The PDK used here is ASAP7 with modified .lib files: the timing, capacitance and power values were changed, while the .lef, .gds and wire RC files are unchanged. All results below are for the modified .lib, and differ from what the original PDK gives.

$ cat src/rtl/video_timing_pkg.sv
// Shared mode constants, sync bundle type and helpers for the raster timing generator.
package video_timing_pkg;

  localparam int CNT_W = 12;

  // 640x480@60, 25.175 MHz pixel clock, both syncs active-low
  localparam int VGA_H_ACTIVE = 640;
  localparam int VGA_H_FP     = 16;
  localparam int VGA_H_SYNC   = 96;
  localparam int VGA_H_BP     = 48;
  localparam int VGA_V_ACTIVE = 480;
  localparam int VGA_V_FP     = 10;
  localparam int VGA_V_SYNC   = 2;
  localparam int VGA_V_BP     = 33;
  localparam bit VGA_H_POL    = 1'b0;
  localparam bit VGA_V_POL    = 1'b0;

  // 1280x720@60, 74.25 MHz pixel clock, both syncs active-high
  localparam int HD_H_ACTIVE = 1280;
  localparam int HD_H_FP     = 110;
  localparam int HD_H_SYNC   = 40;
  localparam int HD_H_BP     = 220;
  localparam int HD_V_ACTIVE = 720;
  localparam int HD_V_FP     = 5;
  localparam int HD_V_SYNC   = 5;
  localparam int HD_V_BP     = 20;
  localparam bit HD_H_POL    = 1'b1;
  localparam bit HD_V_POL    = 1'b1;

  localparam int VGA_H_TOTAL = VGA_H_ACTIVE + VGA_H_FP + VGA_H_SYNC + VGA_H_BP;
  localparam int VGA_V_TOTAL = VGA_V_ACTIVE + VGA_V_FP + VGA_V_SYNC + VGA_V_BP;
  localparam int HD_H_TOTAL  = HD_H_ACTIVE + HD_H_FP + HD_H_SYNC + HD_H_BP;
  localparam int HD_V_TOTAL  = HD_V_ACTIVE + HD_V_FP + HD_V_SYNC + HD_V_BP;

  // Asserted-true sync/enable bundle; polarity is applied only at the outputs.
  typedef struct packed {
    logic hs;
    logic vs;
    logic de;
  } sync_t;

  localparam sync_t SYNC_IDLE = '{hs: 1'b0, vs: 1'b0, de: 1'b0};

  function automatic int clog2(input int value);
    int r;
    int v;
    r = 0;
    v = value - 1;
    while (v > 0) begin
      r++;
      v = v >> 1;
    end
    return r;
  endfunction

endpackage

$ cat src/rtl/delay_line.sv
// Fixed-depth shift register with synchronous clear; DEPTH=0 is a wire.
module delay_line #(
  parameter int               WIDTH     = 1,
  parameter int               DEPTH     = 1,
  parameter logic [WIDTH-1:0] RESET_VAL = '0
) (
  input  logic             clk,
  input  logic             rst,
  input  logic [WIDTH-1:0] din,
  output logic [WIDTH-1:0] dout
);

  if (DEPTH == 0) begin : g_bypass
    logic unused_bypass;
    assign unused_bypass = clk ^ rst;
    assign dout = din;
  end else begin : g_shift
    logic [WIDTH-1:0] stage [DEPTH];

    always_ff @(posedge clk) begin
      if (rst) begin
        for (int i = 0; i < DEPTH; i++) stage[i] <= RESET_VAL;
      end else begin
        stage[0] <= din;
        for (int i = 1; i < DEPTH; i++) stage[i] <= stage[i-1];
      end
    end

    assign dout = stage[DEPTH-1];
  end

endmodule

$ cat src/rtl/video_timing_gen.sv
// Raster counters, active/sync decode and the stage-0 register; sync/enable are
// delayed by PIPE so they line up with pixels returned by the pixel source.
module video_timing_gen
  import video_timing_pkg::*;
#(
  parameter int H_ACTIVE = VGA_H_ACTIVE,
  parameter int H_FP     = VGA_H_FP,
  parameter int H_SYNC   = VGA_H_SYNC,
  parameter int H_BP     = VGA_H_BP,
  parameter int V_ACTIVE = VGA_V_ACTIVE,
  parameter int V_FP     = VGA_V_FP,
  parameter int V_SYNC   = VGA_V_SYNC,
  parameter int V_BP     = VGA_V_BP,
  parameter bit H_POL    = VGA_H_POL,
  parameter bit V_POL    = VGA_V_POL,
  parameter int PIPE     = 2
) (
  input  logic             clk,
  input  logic             rst,
  output logic [CNT_W-1:0] x,
  output logic [CNT_W-1:0] y,
  output logic             req,
  output logic             sof,
  output logic             sol,
  output logic             hsync,
  output logic             vsync,
  output logic             dena
);

  localparam int H_TOTAL  = H_ACTIVE + H_FP + H_SYNC + H_BP;
  localparam int V_TOTAL  = V_ACTIVE + V_FP + V_SYNC + V_BP;
  localparam int HS_START = H_ACTIVE + H_FP;
  localparam int HS_END   = HS_START + H_SYNC;
  localparam int VS_START = V_ACTIVE + V_FP;
  localparam int VS_END   = VS_START + V_SYNC;

  localparam logic [CNT_W-1:0] H_LAST = CNT_W'(H_TOTAL - 1);
  localparam logic [CNT_W-1:0] V_LAST = CNT_W'(V_TOTAL - 1);

  if (clog2(H_TOTAL) > CNT_W || clog2(V_TOTAL) > CNT_W || PIPE < 0 || PIPE > 15)
  begin : g_bad_params
    $fatal(1, "video_timing_gen: totals must fit 12-bit counters and PIPE must be 0..15");
  end

  logic [CNT_W-1:0] hc;
  logic [CNT_W-1:0] vc;
  logic             active;
  sync_t            s0_nxt;
  sync_t            s0;
  sync_t            dly;

  always_ff @(posedge clk) begin
    if (rst) begin
      hc <= '0;
      vc <= '0;
    end else if (hc == H_LAST) begin
      hc <= '0;
      vc <= (vc == V_LAST) ? '0 : vc + CNT_W'(1);
    end else begin
      hc <= hc + CNT_W'(1);
    end
  end

  // vc only moves when hc wraps, so the vertical decode naturally switches at hc=0
  always_comb begin
    active    = (int'(hc) < H_ACTIVE) && (int'(vc) < V_ACTIVE);
    s0_nxt    = SYNC_IDLE;
    s0_nxt.hs = (int'(hc) >= HS_START) && (int'(hc) < HS_END);
    s0_nxt.vs = (int'(vc) >= VS_START) && (int'(vc) < VS_END);
    s0_nxt.de = active;
  end

  always_ff @(posedge clk) begin
    if (rst) begin
      x   <= '0;
      y   <= '0;
      req <= 1'b0;
      sof <= 1'b0;
      sol <= 1'b0;
      s0  <= SYNC_IDLE;
    end else begin
      x   <= hc;
      y   <= vc;
      req <= active;
      sof <= (hc == '0) && (vc == '0);
      sol <= (hc == '0);
      s0  <= s0_nxt;
    end
  end

  delay_line #(
    .WIDTH     (3),
    .DEPTH     (PIPE),
    .RESET_VAL (SYNC_IDLE)
  ) u_sync_dly (
    .clk  (clk),
    .rst  (rst),
    .din  (s0),
    .dout (dly)
  );

  assign hsync = dly.hs ? H_POL : ~H_POL;
  assign vsync = dly.vs ? V_POL : ~V_POL;
  assign dena  = dly.de;

endmodule

$ cat config.mk
export PLATFORM = asap7
export DESIGN_NAME = video_timing_gen
export DESIGN_NICKNAME = d
export VERILOG_FILES = /design/src/rtl/video_timing_pkg.sv /design/src/rtl/delay_line.sv /design/src/rtl/video_timing_gen.sv
export SDC_FILE = /design/constraint.sdc
export NUM_CORES = 1
export LEC_CHECK = 0
export BC_NLDM_LIB_FILES = /design/modified/asap7sc7p5t_AO_RVT_FF_nldm_211120.lib /design/modified/asap7sc7p5t_INVBUF_RVT_FF_nldm_220122.lib /design/modified/asap7sc7p5t_OA_RVT_FF_nldm_211120.lib /design/modified/asap7sc7p5t_SIMPLE_RVT_FF_nldm_211120.lib /design/modified/asap7sc7p5t_SEQ_RVT_FF_nldm_220123.lib
export BUFFER_PORTS_ARGS = -buffer_cell BUFx2_ASAP7_75t_R
export CAP_MARGIN = 25
export CORE_MARGIN = 2
export CORE_UTILIZATION = 39
export CORNER = BC
export DETAILED_ROUTE_END_ITERATION = 10
export PLACE_DENSITY = 0.59
export SLEW_MARGIN = 20
export SYNTH_ARGS = -nofsm -noshare
export SYNTH_HDL_FRONTEND = slang
export SYNTH_SLANG_ARGS = --single-unit
$ cat constraint.sdc
# times in ps, capacitances in fF
create_clock -name clk -period 510 [get_ports clk]
set_input_delay 76.5 -clock clk [delete_from_list [all_inputs] [get_ports clk]]
set_output_delay 76.5 -clock clk [all_outputs]
set_load 1 [all_outputs]
$ cat asap7_excerpts/config.mk
# Some lines of asap7/config.mk
# A value set with ?= is a default, which the design's own settings replace.
export DONT_USE_CELLS          = *x1p*_ASAP7* *xp*_ASAP7*
export DONT_USE_CELLS          += SDF* ICG*
export PLACE_DENSITY ?= 0.60
export MIN_ROUTING_LAYER       ?= M2
export MIN_CLK_ROUTING_LAYER   ?= M4
export MAX_ROUTING_LAYER       ?= M7
$ cat asap7_excerpts/tech.lef
# Some lines of asap7/lef/asap7_tech_1x_201209.lef
LAYER M1
  TYPE ROUTING ;
  DIRECTION VERTICAL ;
  PITCH 0.036 ;
  WIDTH 0.018 ;
END M1
LAYER M2
  TYPE ROUTING ;
  DIRECTION HORIZONTAL ;
  WIDTH 0.018 ;
  PITCH 0.045 0.036 ;
END M2
LAYER M3
  TYPE ROUTING ;
  DIRECTION VERTICAL ;
  PITCH 0.036 ;
  WIDTH 0.018 ;
END M3
LAYER M4
  TYPE ROUTING ;
  DIRECTION HORIZONTAL ;
  PITCH 0.048 ;
  WIDTH 0.024 ;
END M4
LAYER M5
  TYPE ROUTING ;
  DIRECTION VERTICAL ;
  PITCH 0.048 ;
  WIDTH 0.024 ;
END M5
LAYER M6
  TYPE ROUTING ;
  DIRECTION HORIZONTAL ;
  PITCH 0.064 ;
  WIDTH 0.032 ;
END M6
LAYER M7
  TYPE ROUTING ;
  DIRECTION VERTICAL ;
  PITCH 0.064 ;
  WIDTH 0.032 ;
  TYPE ROUTING ;
  DIRECTION VERTICAL ;
END M7
# Some lines of asap7/lef/asap7sc7p5t_28_R_1x_220121a.lef
SITE asap7sc7p5t
  CLASS CORE ;
  SIZE 0.054 BY 0.270 ;
END asap7sc7p5t
$ cat asap7_excerpts/setRC.tcl
# Some lines of asap7/setRC.tcl
# kohm/um and fF/um, for estimates until the routed wires are extracted.
set_layer_rc -layer M2 -resistance 4.62311E-02 -capacitance 1.84542E-01
set_layer_rc -layer M3 -resistance 3.63251E-02 -capacitance 1.53955E-01
set_layer_rc -layer M4 -resistance 2.03083E-02 -capacitance 1.89434E-01
set_layer_rc -layer M5 -resistance 1.93005E-02 -capacitance 1.71593E-01
set_layer_rc -layer M6 -resistance 1.18619E-02 -capacitance 1.76146E-01
set_layer_rc -layer M7 -resistance 1.25311E-02 -capacitance 1.47030E-01
set_wire_rc -signal -resistance 3.23151E-02 -capacitance 1.73323E-01
set_wire_rc -clock -resistance 5.13971E-02 -capacitance 1.44549E-01
$ cat asap7_excerpts/modified/cells.lib
/* modified .lib: these are not the original PDK's values */
/* An excerpt, not the whole library; the values are the modified ones that the flow read. Cells:
   for some kinds of gate, the type with the most total area after synthesis (run 1). Some cells of
   the worst setup path after layout (run 1) are included. Some of that path's arcs have their delay
   table, with only the index points near the path's slews and loads. Of an arc's conditions, only
   those that set its delay on the path are kept. Further tables are examples, with their first few
   index points only. All files have the units and conditions of the first. Everything else is left
   out. */
/* /design/modified/asap7sc7p5t_AO_RVT_FF_nldm_211120.lib (modified) */
library (asap7sc7p5t_AO_RVT_FF_nldm_211120) {
  delay_model : table_lookup;
  capacitive_load_unit (1,ff);
  leakage_power_unit : "1pW";
  time_unit : "1ps";
  voltage_unit : "1V";
  nom_voltage : 0.77;
  lu_table_template (delay_template_7x7_x1) {
    variable_1 : input_net_transition;
    variable_2 : total_output_net_capacitance;
  }
  cell (AO31x2_ASAP7_75t_R) {
    area : 0.23328;
    leakage_power () {
      value : 70.8665;
    }
    pin (Y) {
      direction : output;
      function : "(A1 * A2 * A3) + (B)";
      timing () {
        related_pin : "A1";
        timing_sense : positive_unate;
        timing_type : combinational;
        cell_rise (delay_template_7x7_x1) {
          index_1 ("5, 10");
          index_2 ("1.44, 2.88");
          values ( \
            "10.9088, 12.7213", \
            "11.9006, 13.7134" \
          );
        }
      }
    }
    pin (A1) {
      direction : input;
      capacitance : 0.95219;
    }
    pin (A2) {
      direction : input;
      capacitance : 0.891406;
    }
    pin (A3) {
      direction : input;
      capacitance : 0.883652;
    }
    pin (B) {
      direction : input;
      capacitance : 0.766898;
    }
  }
}
/* /design/modified/asap7sc7p5t_INVBUF_RVT_FF_nldm_220122.lib (modified) */
library (asap7sc7p5t_INVBUF_RVT_FF_nldm_211120) {
  lu_table_template (delay_template_7x7_x1) {
    variable_1 : input_net_transition;
    variable_2 : total_output_net_capacitance;
  }
  power_lut_template (power_template_7x7_x1) {
    variable_1 : input_transition_time;
    variable_2 : total_output_net_capacitance;
  }
  cell (BUFx6f_ASAP7_75t_R) {
    area : 0.1458;
    leakage_power () {
      value : 151.339;
    }
    pin (Y) {
      direction : output;
      function : "A";
      timing () {
        related_pin : "A";
        timing_sense : positive_unate;
        timing_type : combinational;
        cell_rise (delay_template_7x7_x1) {
          index_1 ("5, 10");
          index_2 ("2.88, 5.76");
          values ( \
            "10.6206, 12.2344", \
            "12.1174, 13.723" \
          );
        }
      }
    }
    pin (A) {
      direction : input;
      capacitance : 1.39982;
    }
  }
  cell (INVx1_ASAP7_75t_R) {
    area : 0.04374;
    leakage_power () {
      value : 13.0465;
    }
    pin (Y) {
      direction : output;
      function : "!A";
      timing () {
        related_pin : "A";
        timing_sense : negative_unate;
        timing_type : combinational;
        cell_rise (delay_template_7x7_x1) {
          index_1 ("5, 10");
          index_2 ("0.72, 1.44, 2.88");
          values ( \
            "5.19954, 7.1766, 11.048", \
            "6.6792, 8.86013, 12.7141" \
          );
        }
      }
      internal_power () {
        related_pin : "A";
        rise_power (power_template_7x7_x1) {
          index_1 ("5, 10");
          index_2 ("0.72, 1.44");
          values ( \
            "0.238854, 0.245998", \
            "0.229976, 0.234275" \
          );
        }
      }
    }
    pin (A) {
      direction : input;
      capacitance : 0.635856;
    }
  }
}
/* /design/modified/asap7sc7p5t_OA_RVT_FF_nldm_211120.lib (modified) */
library (asap7sc7p5t_OA_RVT_FF_nldm_211120) {
  lu_table_template (delay_template_7x7_x1) {
    variable_1 : input_net_transition;
    variable_2 : total_output_net_capacitance;
  }
  cell (OAI21x1_ASAP7_75t_R) {
    area : 0.11664;
    leakage_power () {
      value : 65.018;
    }
    pin (Y) {
      direction : output;
      function : "(!A1 * !A2) + (!B)";
      timing () {
        related_pin : "B";
        timing_sense : negative_unate;
        timing_type : combinational;
        when : "(!A1 * A2)";
        cell_rise (delay_template_7x7_x1) {
          index_1 ("10, 20, 40");
          index_2 ("0.72, 1.44");
          values ( \
            "6.28969, 7.71448", \
            "8.18504, 10.123", \
            "10.7578, 13.3932" \
          );
        }
      }
    }
    pin (A1) {
      direction : input;
      capacitance : 1.33835;
    }
    pin (A2) {
      direction : input;
      capacitance : 1.16523;
    }
    pin (B) {
      direction : input;
      capacitance : 1.4892;
    }
  }
}
/* /design/modified/asap7sc7p5t_SIMPLE_RVT_FF_nldm_211120.lib (modified) */
library (asap7sc7p5t_SIMPLE_RVT_FF_nldm_250407) {
  lu_table_template (delay_template_7x7) {
    variable_1 : input_net_transition;
    variable_2 : total_output_net_capacitance;
  }
  power_lut_template (power_template_7x7) {
    variable_1 : input_transition_time;
    variable_2 : total_output_net_capacitance;
  }
  cell (AND3x1_ASAP7_75t_R) {
    area : 0.08748;
    cell_leakage_power : 24.5033;
    leakage_power () {
      value : 24.5033;
    }
    pin (Y) {
      direction : output;
      function : "(A * B * C)";
      timing () {
        related_pin : "A";
        timing_sense : positive_unate;
        timing_type : combinational;
        cell_rise (delay_template_7x7) {
          index_1 ("5, 10, 20");
          index_2 ("0.72, 1.44");
          values ( \
            "11.7051, 13.6075", \
            "12.6383, 14.5301", \
            "14.488, 16.3897" \
          );
        }
      }
    }
    pin (A) {
      direction : input;
      capacitance : 0.54879;
    }
    pin (B) {
      direction : input;
      capacitance : 0.514455;
    }
    pin (C) {
      direction : input;
      capacitance : 0.54215;
    }
  }
  cell (NAND2x1_ASAP7_75t_R) {
    area : 0.08748;
    cell_leakage_power : 49.6555;
    leakage_power () {
      value : 49.6555;
    }
    pin (Y) {
      direction : output;
      function : "(!A) + (!B)";
      timing () {
        related_pin : "A";
        timing_sense : negative_unate;
        timing_type : combinational;
        cell_rise (delay_template_7x7) {
          index_1 ("5, 10");
          index_2 ("0.72, 1.44");
          values ( \
            "7.67739, 9.65963", \
            "9.30004, 11.2941" \
          );
        }
      }
    }
    pin (A) {
      direction : input;
      capacitance : 1.06819;
    }
    pin (B) {
      direction : input;
      capacitance : 1.06974;
    }
  }
  cell (NOR2x1_ASAP7_75t_R) {
    area : 0.08748;
    cell_leakage_power : 31.6523;
    leakage_power () {
      value : 31.6523;
    }
    pin (Y) {
      direction : output;
      function : "(!A * !B)";
      timing () {
        related_pin : "A";
        timing_sense : negative_unate;
        timing_type : combinational;
        cell_rise (delay_template_7x7) {
          index_1 ("5, 10");
          index_2 ("0.72, 1.44");
          values ( \
            "6.58985, 8.42458", \
            "7.77353, 9.66682" \
          );
        }
      }
      internal_power () {
        related_pin : "B";
        rise_power (power_template_7x7) {
          index_1 ("5, 10, 20");
          index_2 ("0.72, 1.44");
          values ( \
            "0.664366, 0.679719", \
            "0.647295, 0.660028", \
            "0.644279, 0.650739" \
          );
        }
      }
    }
    pin (A) {
      direction : input;
      capacitance : 0.947813;
    }
    pin (B) {
      direction : input;
      capacitance : 0.960645;
    }
  }
  cell (OR3x1_ASAP7_75t_R) {
    area : 0.08748;
    cell_leakage_power : 35.6753;
    leakage_power () {
      value : 35.6753;
    }
    pin (Y) {
      direction : output;
      function : "(A) + (B) + (C)";
    }
    pin (A) {
      direction : input;
      capacitance : 0.562178;
    }
    pin (B) {
      direction : input;
      capacitance : 0.527341;
    }
    pin (C) {
      direction : input;
      capacitance : 0.55579;
    }
  }
  cell (OR4x1_ASAP7_75t_R) {
    area : 0.10206;
    pin (Y) {
      direction : output;
      function : "(A) + (B) + (C) + (D)";
      timing () {
        related_pin : "A";
        timing_sense : positive_unate;
        timing_type : combinational;
        cell_fall (delay_template_7x7) {
          index_1 ("20, 40, 80, 160");
          index_2 ("1.44, 2.88");
          values ( \
            "29.1682, 34.0029", \
            "34.2959, 39.2176", \
            "41.8157, 46.7221", \
            "53.643, 58.6828" \
          );
        }
      }
    }
    pin (A) {
      direction : input;
      capacitance : 0.56496;
    }
    pin (B) {
      direction : input;
      capacitance : 0.527735;
    }
    pin (C) {
      direction : input;
      capacitance : 0.526607;
    }
    pin (D) {
      direction : input;
      capacitance : 0.542181;
    }
  }
  cell (OR5x1_ASAP7_75t_R) {
    area : 0.11664;
    pin (Y) {
      direction : output;
      function : "(A) + (B) + (C) + (D) + (E)";
      timing () {
        related_pin : "A";
        timing_sense : positive_unate;
        timing_type : combinational;
        cell_fall (delay_template_7x7) {
          index_1 ("20, 40, 80");
          index_2 ("5.76, 11.52");
          values ( \
            "46.5063, 61.6659", \
            "51.7258, 66.947", \
            "59.5478, 75.0565" \
          );
        }
      }
      timing () {
        related_pin : "E";
        timing_sense : positive_unate;
        timing_type : combinational;
        cell_fall (delay_template_7x7) {
          index_1 ("40, 80");
          index_2 ("2.88, 5.76, 11.52");
          values ( \
            "45.8567, 54.6255, 69.8088", \
            "49.2193, 58.1129, 73.4814" \
          );
        }
      }
    }
    pin (A) {
      direction : input;
      capacitance : 0.487912;
    }
    pin (B) {
      direction : input;
      capacitance : 0.449331;
    }
    pin (C) {
      direction : input;
      capacitance : 0.447608;
    }
    pin (D) {
      direction : input;
      capacitance : 0.447957;
    }
    pin (E) {
      direction : input;
      capacitance : 0.483018;
    }
  }
  cell (XOR2x2_ASAP7_75t_R) {
    area : 0.16038;
    cell_leakage_power : 67.8196;
    leakage_power () {
      value : 67.8196;
    }
    pin (Y) {
      direction : output;
      function : "(A * !B) + (!A * B)";
      timing () {
        related_pin : "A";
        timing_sense : non_unate;
        timing_type : combinational;
        cell_rise (delay_template_7x7) {
          index_1 ("5, 10");
          index_2 ("1.44, 2.88");
          values ( \
            "24.4097, 27.1416", \
            "25.9603, 28.6965" \
          );
        }
      }
    }
    pin (A) {
      direction : input;
      capacitance : 0.806619;
    }
    pin (B) {
      direction : input;
      capacitance : 0.876209;
    }
  }
}
/* /design/modified/asap7sc7p5t_SEQ_RVT_FF_nldm_220123.lib (modified) */
library (asap7sc7p5t_SEQ_RVT_FF_nldm_220123) {
  lu_table_template (delay_template_7x7) {
    variable_1 : input_net_transition;
    variable_2 : total_output_net_capacitance;
  }
  power_lut_template (passive_power_template_7x1) {
    variable_1 : input_transition_time;
  }
  cell (DFFHQNx1_ASAP7_75t_R) {
    area : 0.2916;
    leakage_power () {
      value : 111.517;
    }
    pin (QN) {
      direction : output;
      function : "IQN";
      timing () {
        related_pin : "CLK";
        timing_sense : non_unate;
        timing_type : rising_edge;
        cell_fall (delay_template_7x7) {
          index_1 ("10, 20");
          index_2 ("1.44, 2.88, 5.76, 11.52");
          values ( \
            "39.9293, 46.1117, 55.5908, 71.3871", \
            "42.8354, 49.0112, 58.4935, 74.3222" \
          );
        }
      }
    }
    pin (CLK) {
      direction : input;
      capacitance : 0.391508;
      internal_power () {
        when : "(!D * !QN)";
        fall_power (passive_power_template_7x1) {
          index_1 ("5, 10");
          values ( \
            "0.905123, 0.897817" \
          );
        }
      }
    }
    pin (D) {
      direction : input;
      capacitance : 0.466012;
    }
    ff (IQN,IQNN) {
      clocked_on : "CLK";
      next_state : "!D";
    }
  }
}
# results with the modified .lib
Word-level counts from Yosys, hierarchy flattened

Memories as Yosys holds them, arrays and structs flattened.
Index checks and enable logic that the tools add are counted.

Add/subtract/negate cells: 2
Multiply operators: 0
Div/mod/pow operators: 0
Order comparisons: 6
Equality and inequality tests: 2
Shift operators: 0
Multiplexer cells: 8
Bitwise operators: 2
Reductions and logical operators: 7

Operators by type and width:

| cell                                                                | count |
|---|---|
| adder 12 x 1 -> 12 bit, second input constant                       | 2 |
| equality test 12 x 10 -> 1 bit, second input constant               | 2 |
| logical NOT 12 bit                                                  | 2 |
| less-than comparator 12 x 10 -> 1 bit, second input constant        | 2 |
| less-than comparator 12 x 9 -> 1 bit, second input constant         | 2 |
| greater-or-equal comparator 12 x 10 -> 1 bit, second input constant | 1 |
| greater-or-equal comparator 12 x 9 -> 1 bit, second input constant  | 1 |
| 2-to-1 mux 12 bit                                                   | 1 |
| 2-to-1 mux 3 bit                                                    | 2 |
| 2-to-1 mux 1 bit                                                    | 5 |
| logical AND 1 bit                                                   | 4 |
| bitwise OR 1 bit                                                    | 2 |
| OR reduction 2 bit                                                  | 1 |

Flip-flop bits (word level): 53
Latch bits: 0
RAM bits: 6
Memory bits (read-only): 0
Bits of input ports: 2
Output and inout bits: 30
Logic and storage cells: 37
Memories: 1

Memory list:

| memory                   | words | bits a word | rd ports | clocked after Yosys merged registers in | write ports | RTL line         | RTL |
|---|---|---|---|---|---|---|---|
| u_sync_dly.g_shift.stage | 2     | 3           | 2        | 0                                       | 2           | delay_line.sv:18 | `logic [WIDTH-1:0] stage [DEPTH];` |

Logic depth before layout (Yosys ltp)

Gate-level depths: netlist (run 1).

Depth in word-level cells: 3
Gate-level depth with buffers: 7
Mapped depth without buffers: 4

By module

A second synthesis (run 1) with hierarchy kept.

Cell total of the unflattened synthesis: 243
Area total of the unflattened synthesis: 32.951 sq um

Modules (own cells, without submodules):

| module           | instances | cells each | area each (sq um) | seq. area each (sq um) |
|---|---|---|---|---|
| video_timing_gen | 1         | 224        | 30.268            | 15.455 |
| delay_line       | 1         | 19         | 2.683             | 1.750 |

Worst setup path before layout (run 1)

OpenSTA, ideal clock, no wires.

Kind: reg2reg
From: register hc[4]
To: register vc[4]
Library setup time: 15.8 ps
Arrival: 185.4 ps
Required time: 494.2 ps
Path slack: 308.7 ps
Stages on the path, launching flop included: 7
Buffers on the path: 2
Clock period less this slack: 201.3 ps
Cells stage by stage: DFFHQNx1 -> OR5x1 -> BUFx3 -> OR5x1 -> BUFx6f -> XOR2x2 -> AND2x2

Cells in the longest elaborated chain, start to end: 1

RTL lines:

| element                        | RTL line               | RTL |
|---|---|---|
| start, declared                | video_timing_gen.sv:45 | `logic [CNT_W-1:0] hc;` |
| start signal, assigned         | video_timing_gen.sv:60 | `hc <= hc + CNT_W'(1);` |
| equality test 12 x 10 -> 1 bit | video_timing_gen.sv:56 | `end else if (hc == H_LAST) begin` |
| end signal, assigned           | video_timing_gen.sv:58 | `vc <= (vc == V_LAST) ? '0 : vc + CNT_W'(1);` |
| end, declared                  | video_timing_gen.sv:46 | `logic [CNT_W-1:0] vc;` |

No other way between the ends.
A chain may end at the register's enable or synchronous reset.

Worst setup path after layout (run 1)

From: register hc[4]
To: register vc[11]

Same word-level chain as after synthesis.

The excerpt's cells in the synthesized netlist (run 1)

Instances and area:

| library cell     | count | area (sq um) |
|---|---|---|
| DFFHQNx1         | 59    | 17.204 |
| NOR2x1           | 33    | 2.887 |
| INVx1            | 39    | 1.706 |
| AND3x1           | 16    | 1.400 |
| OR3x1            | 10    | 0.875 |
| OAI21x1          | 7     | 0.816 |
| XOR2x2           | 5     | 0.802 |
| NAND2x1          | 9     | 0.787 |
| OR4x1            | 6     | 0.612 |
| BUFx6f           | 4     | 0.583 |
| OR5x1            | 5     | 0.583 |
| AO31x2           | 1     | 0.233 |
| other types (15) | 54    | 5.701 |
| total            | 248   | 34.190 |

Slew, load and delay along the final worst setup path (run 1)

Loads are pin plus wire capacitance. Wire resistance can move a delay away from a plain table lookup.

Kind: reg2reg
Launch clock arrival: 40.7 ps

Arcs:

| library cell | pins      | transitions  | input wire delay (ps) | input slew (ps) | fanout | load capacitance (fF) | cell delay (ps) |
|---|---|---|---|---|---|---|---|
| DFFHQNx1     | CLK -> QN | rise -> fall | 0.0                   | 17.5            | 7      | 5.73                  | 57.4 |
| OR5x1        | E -> Y    | fall -> fall | 0.4                   | 41.9            | 9      | 7.21                  | 57.7 |
| OR5x1        | A -> Y    | fall -> fall | 1.6                   | 48.2            | 9      | 10.12                 | 63.7 |
| OR4x1        | A -> Y    | fall -> fall | 2.3                   | 64.4            | 1      | 1.63                  | 39.4 |
| OAI21x1      | B -> Y    | fall -> rise | 0.2                   | 16.2            | 1      | 0.57                  | 7.1 |

Arrival: 270.6 ps
Required time: 540.3 ps
Path slack: 269.8 ps

# results with the modified .lib
==> impl_results.md, run 1 <==
- Post-synth top area share: 50.3%
- Total gr overflow: 0
- Final wirelength: between 500 and 600 µm
- CP required: around 540 ps
- Gr usage total: under 10%
- Layout Skew: about 3.6 ps
- Top cells by count, synth: 59 x DFFHQNx1, 39 x INVx1, 33 x NOR2x1, 16 x AND3x1, 10 x OR3x1
- Cell total after placement: around 330
- Maximum vdd ir drop: ~2.2 mV
- Largest net degree at the start of global routing: 35
- Synth area leaders: DFFHQNx1 50%, NOR2x1 8.4%, INVx1 5.0%, AND3x1 4.1%, OR3x1 2.6%
- First-pass GRT wire length: ~900 µm
- Num CTS Buffers: 9
- Antenna viol nets, final: 0
- Cts hold-fix bufs: 0
- Vias in the first global route: 1,943
- Rows: 34
- Worst hold path type: reg -> reg
- Synth warnings: 1
- TritonCTS Sinks: 59
- Final Power: approximately 370 µW
- Drt drc: 0
- Setup TNS: 0 ps
- Final non-filler cell total: ~350
- # Max-Cap Violations: 0
- Die Wd: around 13 µm
- M3 wire length: between 200 and 250 µm
- Synth area leader: DFFHQNx1
- Initial Util: 40.1%
- Die ar.: between 150 and 200 µm²
- Synth Instances: ~250
- Slew Viols, Final: 0
- Setup Viol. Count Final: 0
- Sequential share of the synthesized area: 50.3%
- Clock-pin slew on the worst setup and hold paths: ~17 ps
- CTS tree: done
- Count leader, synth: DFFHQNx1
- Wl on M2: approximately 240 µm
- Htree depth: 3
- 1st-pass router iterations: 3
- CP endpoint kind: register
- Hold slack: about 34 ps
- Resized Gates After CTS: 0
- I/O pins: 32
- Final Core Density: about 45%
- Mean Syn Cell Area: between 0.1 and 0.15 µm²
- Area grow syn2layout: 12.2%
- # nets final: roughly 270
- Gp weighted congestion: around 0.57
- DR WL M4: roughly 36 µm
- Final min period: ~240 ps
- Seq cells post-synth: 59
- Top FF cell, synth: DFFHQNx1
- RSZ-0062 raised after global routing: false
- IO Port Bufs: 31
- Die height: between 10 and 15 µm
- Post-Synthesis Cell Area: around 34 µm²
- Status: completed
- Maximum clock path buffer count: 2
- Root buffer cell: BUFx2
- Final Cycle Share: a little under half
- DR vias: just over 2,000
- Initial DRC Count: 38
- Async set or reset register ratio after synthesis: 0%
- Static Leakage: about 14 nW
- Post-CTS Setup Bufs: 0
- Worst-margin pin slew: 119 ps
- Synth unique cells: 27
- FMAX: roughly 4.2 GHz
- Vias/cell: around 6
- Relative slew margins: 62.7%
- Share of layout cells above drive strength 1: a little over a quarter
- Ant diodes: 0
- Post-Syn Nets: 250
- Worst-path maximum fanout: 9
- Wire length per cell: ~1.6 µm
- Core Area: 85.3 µm²
- CP arrival: 271 ps
- Type of origin of the critical path: register
- Final HPWL DP: 400 µm
- CP Class: reg -> reg
- Power per cell area: a little under 10,000 mW/mm²
- Final Hold Viols: 0
- Worst-Skew Late Latency: around 42 ps
## cell usage in the layout (no fill, tap or decap)
| master | Yosys | layout |
|---|---|---|
| OR3x1 | 10 | 10 |
| AO21x1 | 1 | 1 |
| INVx3 | 0 | 1 |
| DFFHQNx1 | 59 | 59 |
| NAND3x1 | 2 | 2 |
| OR4x1 | 6 | 6 |
| OAI21x1 | 7 | 7 |
| INVx1 | 39 | 39 |
| AOI211x1 | 1 | 1 |
| AO31x2 | 1 | 1 |
| OR5x1 | 5 | 5 |
| AND4x2 | 1 | 1 |
| NOR2x1 | 33 | 33 |
| AND5x1 | 6 | 6 |
| NOR3x1 | 2 | 2 |
| BUFx2 | 7 | 40 |
| NAND2x1 | 9 | 9 |
| OA211x2 | 4 | 4 |
| OR2x2 | 6 | 6 |
| AND4x1 | 6 | 6 |
| AND2x2 | 7 | 7 |
| AND3x1 | 16 | 16 |
| XOR2x2 | 5 | 5 |
| BUFx12 | 0 | 2 |
| BUFx5 | 1 | 4 |
| OA31x2 | 1 | 1 |
| OR3x4 | 3 | 3 |
## layer usage
metal | part of all wire [%] | GRT usage (%)
M3 | 46 | 7.18
M7 | 0 | 0
M6 | 0 | 0
M5 | 3.3 | 1.75
M4 | 6.7 | 1.77
M2 | 44 | 8.54
## critical path: stages, from the launching register on
cell and delay (ps):
DFFHQNx1 57, OR5x1 58, OR5x1 64, OR4x1 39, OAI21x1 7
## layout make-up
cell class	count	area, µm²
Clock buffer	15	1.59
Fill cell	436	46.9
Tap cell	68	1.98
Sequential cell	59	17.2
Clock inverter	1	0.0729
Inverter	39	1.71
Timing Repair Buffer	31	2.26
Multi-Input combinational cell	132	13.5
## cells by family after synthesis
group	synth area share, %
AND/OR/NAND/NOR	31.4
XOR/XNOR	2.35
buffers and inverters	10.1
AO/OA/AOI/OAI	5.84
flip-flops	50.3
## where the power goes
| part | switching, mW | internal [mW] | total (mW) |
|---|---|---|---|
| Combinational | 0.00512 | 0.00598 | 0.0111 |
| Sequential | 0.00203 | 0.219 | 0.221 |
| Clock | 0.0532 | 0.0897 | 0.143 |
## through the flow
step	cell area, µm²	worst slack, ps
after global placement	36.7	236
after floorplan	34.2	309
after global routing	38.4	264
after detailed placement	36.7	234
after CTS	38.4	271
final	38.4	270
## sequential cells by signal, summed over array words and instances, names as in the netlist
signal                    count
hc                           12
s0                            3
sof                           1
sol                           1
u_sync_dly.g_shift.stage      6
vc                           12
x                            12
y                            12
## worst paths after layout
path                                                      from  slack (ps)  cells past startpoint                             end
worst max register to register                           hc[4]         270                      4                          vc[11]
worst max-delay path                                     hc[4]         270                      4                          vc[11]
worst min-delay path            u_sync_dly.g_shift.stage[0][0]          34                      1  u_sync_dly.g_shift.stage[0][3]
worst min register to register  u_sync_dly.g_shift.stage[0][0]          34                      1  u_sync_dly.g_shift.stage[0][3]
(Power assumes the default switching activity.)
==> run 2: changes to the inputs <==
--- a/config.mk
+++ b/config.mk
@@ -12,7 +12,7 @@
 export CORE_UTILIZATION = 39
 export CORNER = BC
 export DETAILED_ROUTE_END_ITERATION = 10
-export PLACE_DENSITY = 0.59
+export PLACE_DENSITY = 0.61
 export SLEW_MARGIN = 20
 export SYNTH_ARGS = -nofsm -noshare
 export SYNTH_HDL_FRONTEND = slang
==> constraint.sdc (replaced) <==
# times in ps, capacitances in fF
create_clock -name clk -period 210 [get_ports clk]
set_input_delay 31.5 -clock clk [delete_from_list [all_inputs] [get_ports clk]]
set_output_delay 31.5 -clock clk [all_outputs]
set_load 1 [all_outputs]
# results with the modified .lib
==> impl_results.md, run 2 (synthesis results as in run 1) <==
- Status: completed
- Most frequent cells in the layout: 59 x DFFHQNx1, 42 x BUFx2, 39 x INVx1
- Resized Gates After CTS: 0
- CTS tree: done
- Flop pwr share: between 60% and 70%
- Num CTS Buffers: 9
- Largest net degree at the start of global routing: 34
- Drt drc: 0
- CP required: 241 ps
- Psw: 141 µW
- Placed cell areas: a little under 40 µm²
- Clock-pin slew on the worst setup and hold paths: around 18 ps
- CP endpoint kind: register
- Relative slew margins: 80.3%
- Total gr overflow: 0
- Gp weighted congestion: approximately 0.56
- Initial DRC Count: 40
- Final setup slack of the worst path: between 10 and 15 ps
- Reg-to-Reg Start: hc[1]
- Worst-margin pin slew: 63.0 ps
- Post-CTS Setup Bufs: 0
- Share of layout cells above drive strength 1: 32.1%
- Place WS: 2.28 ps
- Worst-path maximum fanout: 9
- Root buffer cell: BUFx2
- M2 usage: 9.11%
- Rows: 34
- Core Area: 85.3 µm²
- RSZ-0062 raised after global routing: false
- IO Port Bufs: 31
- Static Leakage: roughly 15 nW
- Worst hold path type: in -> reg
- Cts hold-fix bufs: 0
- DR vias: between 2,000 and 2,500
- Slew Viols, Final: 0
- Power per cell area: 20,900 mW/mm²
- Initial Util: between 40% and 50%
- Antenna viol nets, final: 0
- Top Usage Layer GRT: M2
- Ant diodes: 0
- CP Class: reg -> reg
- I/O pins: 32
- Final Cycle Share: a little over nine tenths
- Die Wd: around 13 µm
- Final Hold Viols: 0
- Final std cell area, no fill: between 30 and 40 µm²
- Wire length per cell: between 1.5 and 2 µm
- Gr usage total: 4.06%
- TritonCTS Sinks: 59
- Clock power share: 31.8%
- Setup Viol. Count Final: 0
- Vias in the first global route: between 1,500 and 2,000
- FMAX: roughly 5 GHz
- First-pass GRT wire length: between 900 and 1000 µm
- Die height: roughly 13 µm
- Final HPWL DP: 425 µm
- 1st-pass router iterations: 4
- Final wirelength: between 500 and 600 µm
- Critical path origin: hc[1]
- Layout Skew: ~3.2 ps
- Maximum clock path buffer count: 2
- Pint: between 600 and 700 µW
- Die ar.: 179 µm²
- Htree depth: 3
- Comb pwr share: approximately 4.2%
- Hold slack: between 15 and 20 ps
- Setup TNS: 0 ps
- # Max-Cap Violations: 0
- CP arrival: ~230 ps
- Final min period: roughly 200 ps
- Hold wc startpoint: rst
- Maximum vdd ir drop: between 4 and 5 mV
- Vias/cell: 5.76
- Commonest non-fill, non-tap cell in the layout: DFFHQNx1
- # nets final: between 200 and 300
- Area grow syn2layout: 16.4%
- Worst-Skew Late Latency: 41 ps
- Type of origin of the critical path: register
- Global routing usage on M4: between 1 and 1.5%
- M3 Usage GRT: ~7.5%
- Sw frac: 16.9%
run 2: changes by cell type in the layout (fill, tap and decap cells not counted), sizes merged:
cell and change:
BUF +20, INV -1
run 2: stage by stage:
stage	total power [mW]	util (%)	std cells
6_report	0.833	46.7	364
5_1_grt	0.853	46.7	364
4_1_cts	0.838	46.6	364
3_5_place_dp	0.588	45.2	349
3_3_place_gp	0.588	45.2	349
2_1_floorplan	0.579	-	248
run 2: final timing paths:
path                                    end  slack (ps)  cells after the start
min                                   vc[2]          18                      3
max                                  vc[11]          11                      4
min reg2reg  u_sync_dly.g_shift.stage[0][1]          32                      1
max reg2reg                          vc[11]          11                      4
run 2: power by group through the flow:
stage               Sequential (mW)  Combinational [mW]  Clock, mW
floorplan                     0.554              0.0247          0
global placement              0.552              0.0350          0
detailed placement            0.553              0.0351          0
CTS                           0.533              0.0351      0.269
global route                  0.533              0.0366      0.283
finish                        0.534              0.0346      0.265
run 2: worst max-delay path: stages (launching register included):
cell and delay, ps:
DFFHQNx1 44, OR5x1 45, OR5x2 55, OR4x1 35, OAI21x1 7
run 2: layout make-up:
cell class | instances | area [µm²]
multi-input cells | 132 | 13.6
repair buffers | 51 | 4.07
clock buffers | 15 | 1.27
fillers | 454 | 45.5
flip-flops and latches | 59 | 17.2
well taps | 68 | 1.98
inverters | 39 | 1.71
run 2: per-layer routing:
layer  wire length [µm]  share of wire [%]  vias up
M6                    0                  0        0
M7                    0                  0        -
M5                   20                3.6        0
M1                    -                  -      891
M3                  260                 46      103
M2                  246                 44     1075
M4                   35                6.2       28
==> run 3: changes to the inputs <==
--- a/config.mk
+++ b/config.mk
@@ -5,6 +5,8 @@
 export SDC_FILE = /design/constraint.sdc
 export NUM_CORES = 1
 export LEC_CHECK = 0
+export ABC_AREA = 1
+export ABC_CLOCK_PERIOD_IN_PS = 210
 export BC_NLDM_LIB_FILES = /design/modified/asap7sc7p5t_AO_RVT_FF_nldm_211120.lib /design/modified/asap7sc7p5t_INVBUF_RVT_FF_nldm_220122.lib /design/modified/asap7sc7p5t_OA_RVT_FF_nldm_211120.lib /design/modified/asap7sc7p5t_SIMPLE_RVT_FF_nldm_211120.lib /design/modified/asap7sc7p5t_SEQ_RVT_FF_nldm_220123.lib
 export BUFFER_PORTS_ARGS = -buffer_cell BUFx2_ASAP7_75t_R
 export CAP_MARGIN = 25
# results with the modified .lib
==> impl_results.md, run 3 <==
- Synth area leaders: DFFHQNx1 47%, NOR2x1 11%, AOI21x1 6.4%, INVx1 5.7%, AND3x1 5.0%
- Final Power: between 800 and 900 µW
- Reg2Reg Depth: 5
- Synth unique cells: 28
- Synth area leader: DFFHQNx1
- Commonest non-fill, non-tap cell in the layout: DFFHQNx1
- Worst-Skew Late Latency: approximately 40 ps
- Maximum clock path buffer count: 2
- Power per cell area: roughly 21,000 mW/mm²
- CP required: 243 ps
- Worst-margin pin slew: around 50 ps
- Reg-to-Reg Start: hc[8]
- Rows: 35
- Hold depth: 2
- Max stage delay cell, worst path: DFFHQNx1
- IO Port Bufs: 31
- R2r setup slk: around 45 ps
- Cell total after placement: approximately 380
- Final std cell area, no fill: 41.8 µm²
- Post-CTS Setup Bufs: 0
- Post-Synthesis Cell Area: roughly 37 µm²
- Root buffer cell: BUFx2
- Final non-filler cell total: roughly 390
- Relative slew margins: a little over four fifths
- Num CTS Buffers: 9
- Antenna viol nets, final: 0
- Static Leakage: ~15 nW
- Final setup slack of the worst path: 44.8 ps
- Final Hold Viols: 0
- FMAX: around 6 GHz
- Worst-path maximum fanout: 10
- Vias/cell: 5.46
- Hold wc startpoint: rst
- Worst hold path type: in -> reg
- RSZ-0062 raised after global routing: false
- Mean Syn Cell Area: ~0.13 µm²
- Drt drc: 0
- Count leader, synth: DFFHQNx1
- # Max-Cap Violations: 0
- Worst reg2reg endpoint: hc[1]
- Slew Viols, Final: 0
- Placed cell areas: 40.2 µm²
- Place WS: ~42 ps
- Total gr overflow: 0
- I/O pins: 32
- Async set or reset register ratio after synthesis: 0%
- Die ar.: between 150 and 200 µm²
- 1st-pass router iterations: 3
- Initial DRC Count: 72
- Gp weighted congestion: ~0.54
- CP Class: reg -> reg
- CP arrival: ~200 ps
- Core Area: roughly 90 µm²
- Most frequent cells in the layout: 59 x DFFHQNx1, 48 x INVx1, 47 x NOR2x1
- Resized Gates After CTS: 0
- Final min period: ~170 ps
- Ant diodes: 0
- Area grow syn2layout: 14.0%
- TritonCTS Sinks: approximately 60
- Crit-path cells: NOR2x2, AND4x1, AO21x1, INVx3, AND3x2
- # nets final: around 320
- Synth warnings: 1
- CTS tree: done
- Hold slack: approximately 4.5 ps
- Post-synth top area share: a little under half
- Worst path depth: 5
- Top FF cell, synth: DFFHQNx1
- Htree depth: 3
- Status: completed
- Top cells by count, synth: 59 x DFFHQNx1, 48 x INVx1, 47 x NOR2x1, 21 x AND3x1, 20 x AOI21x1
- Clock-pin slew on the worst setup and hold paths: 18 ps
- Initial Util: 40.4%
- Layout Skew: 3.72 ps
- Synth Instances: between 200 and 300
- Cts hold-fix bufs: 0
- Post-Syn Nets: 283
- Die height: between 10 and 15 µm
- Seq cells post-synth: just under 60
- Maximum vdd ir drop: between 6 and 7 mV
- Wire length per cell: ~1.5 µm
- Setup TNS: 0 ps
- Max incr delay on CP: slightly above 60 ps
- Largest net degree at the start of global routing: 22
- Final Cycle Share: about four fifths
- Sequential share of the synthesized area: a little under half
- Gr usage total: 3.98%
- Hold path endpoint: x[9]
- Final Core Density: approximately 46%
- First-pass GRT wire length: 967 µm
- Setup Viol. Count Final: 0
- Share of layout cells above drive strength 1: roughly 29%
- Final wirelength: 585 µm
- Buf/Inv on CP: 1
- Vias in the first global route: around 2,000
- CP endpoint kind: register
- Die Wd: around 14 µm
- Top Family by Delay on Critical Path: flip-flops
- Final HPWL DP: about 440 µm
- Type of origin of the critical path: register
- DR vias: around 2,100
run 3: cell count changes after synthesis, moves of 8 or more:
| cell | change |
|---|---|
| AOI21x1 | +20 |
| NOR2x1 | +14 |
| AND2x2 | +12 |
| AO21x1 | +12 |
| INVx1 | +9 |
| OR3x1 | -9 |
| NOR2x2 | +8 |
run 3: logic make-up (layout without fill, tap and decap cells):
group / Yosys count / in the layout / synth area share, %
buffers and inverters: 57 / 98 / 8.47
and+or+nand+nor: 121 / 121 / 31.2
xor gates and xnor gates: 4 / 4 / 1.75
DFF: 59 / 59 / 46.9
AOI/OAI and AO/OA: 40 / 40 / 11.7
run 3: area by class of cell:
type | count | area (µm²)
Tap cell | 70 | 2.04
Clock buffer | 15 | 1.50
Multi-Input combinational cell | 165 | 16.4
Inverter | 49 | 2.17
Fill cell | 471 | 49.0
Clock inverter | 1 | 0.0729
Sequential cell | 59 | 17.2
Timing Repair Buffer | 33 | 2.43
run 3: per-layer routing:
metal	wire length (µm)	GRT usage, %
M2	280	9.61
M3	251	6.60
M4	29	1.30
M5	23	2.11
M6	0	0
M7	0	0
run 3: worst max path at each step:
| stage | endpoint | start | slack [ps] |
|---|---|---|---|
| final | hc[1] | hc[8] | 45 |
| after global routing | hc[1] | hc[8] | 39 |
| after CTS | hc[1] | hc[8] | 44 |
| after detailed placement | hc[9] | hc[8] | 42 |
| after global placement | hc[1] | hc[8] | 45 |
| after floorplan | hc[2] | hc[8] | 53 |
run 3: power breakdown:
part / internal [mW] / total (mW) / switching (mW)
Clock: 0.192 / 0.324 / 0.131
Combinational: 0.0135 / 0.0279 / 0.0144
Sequential: 0.529 / 0.533 / 0.00329
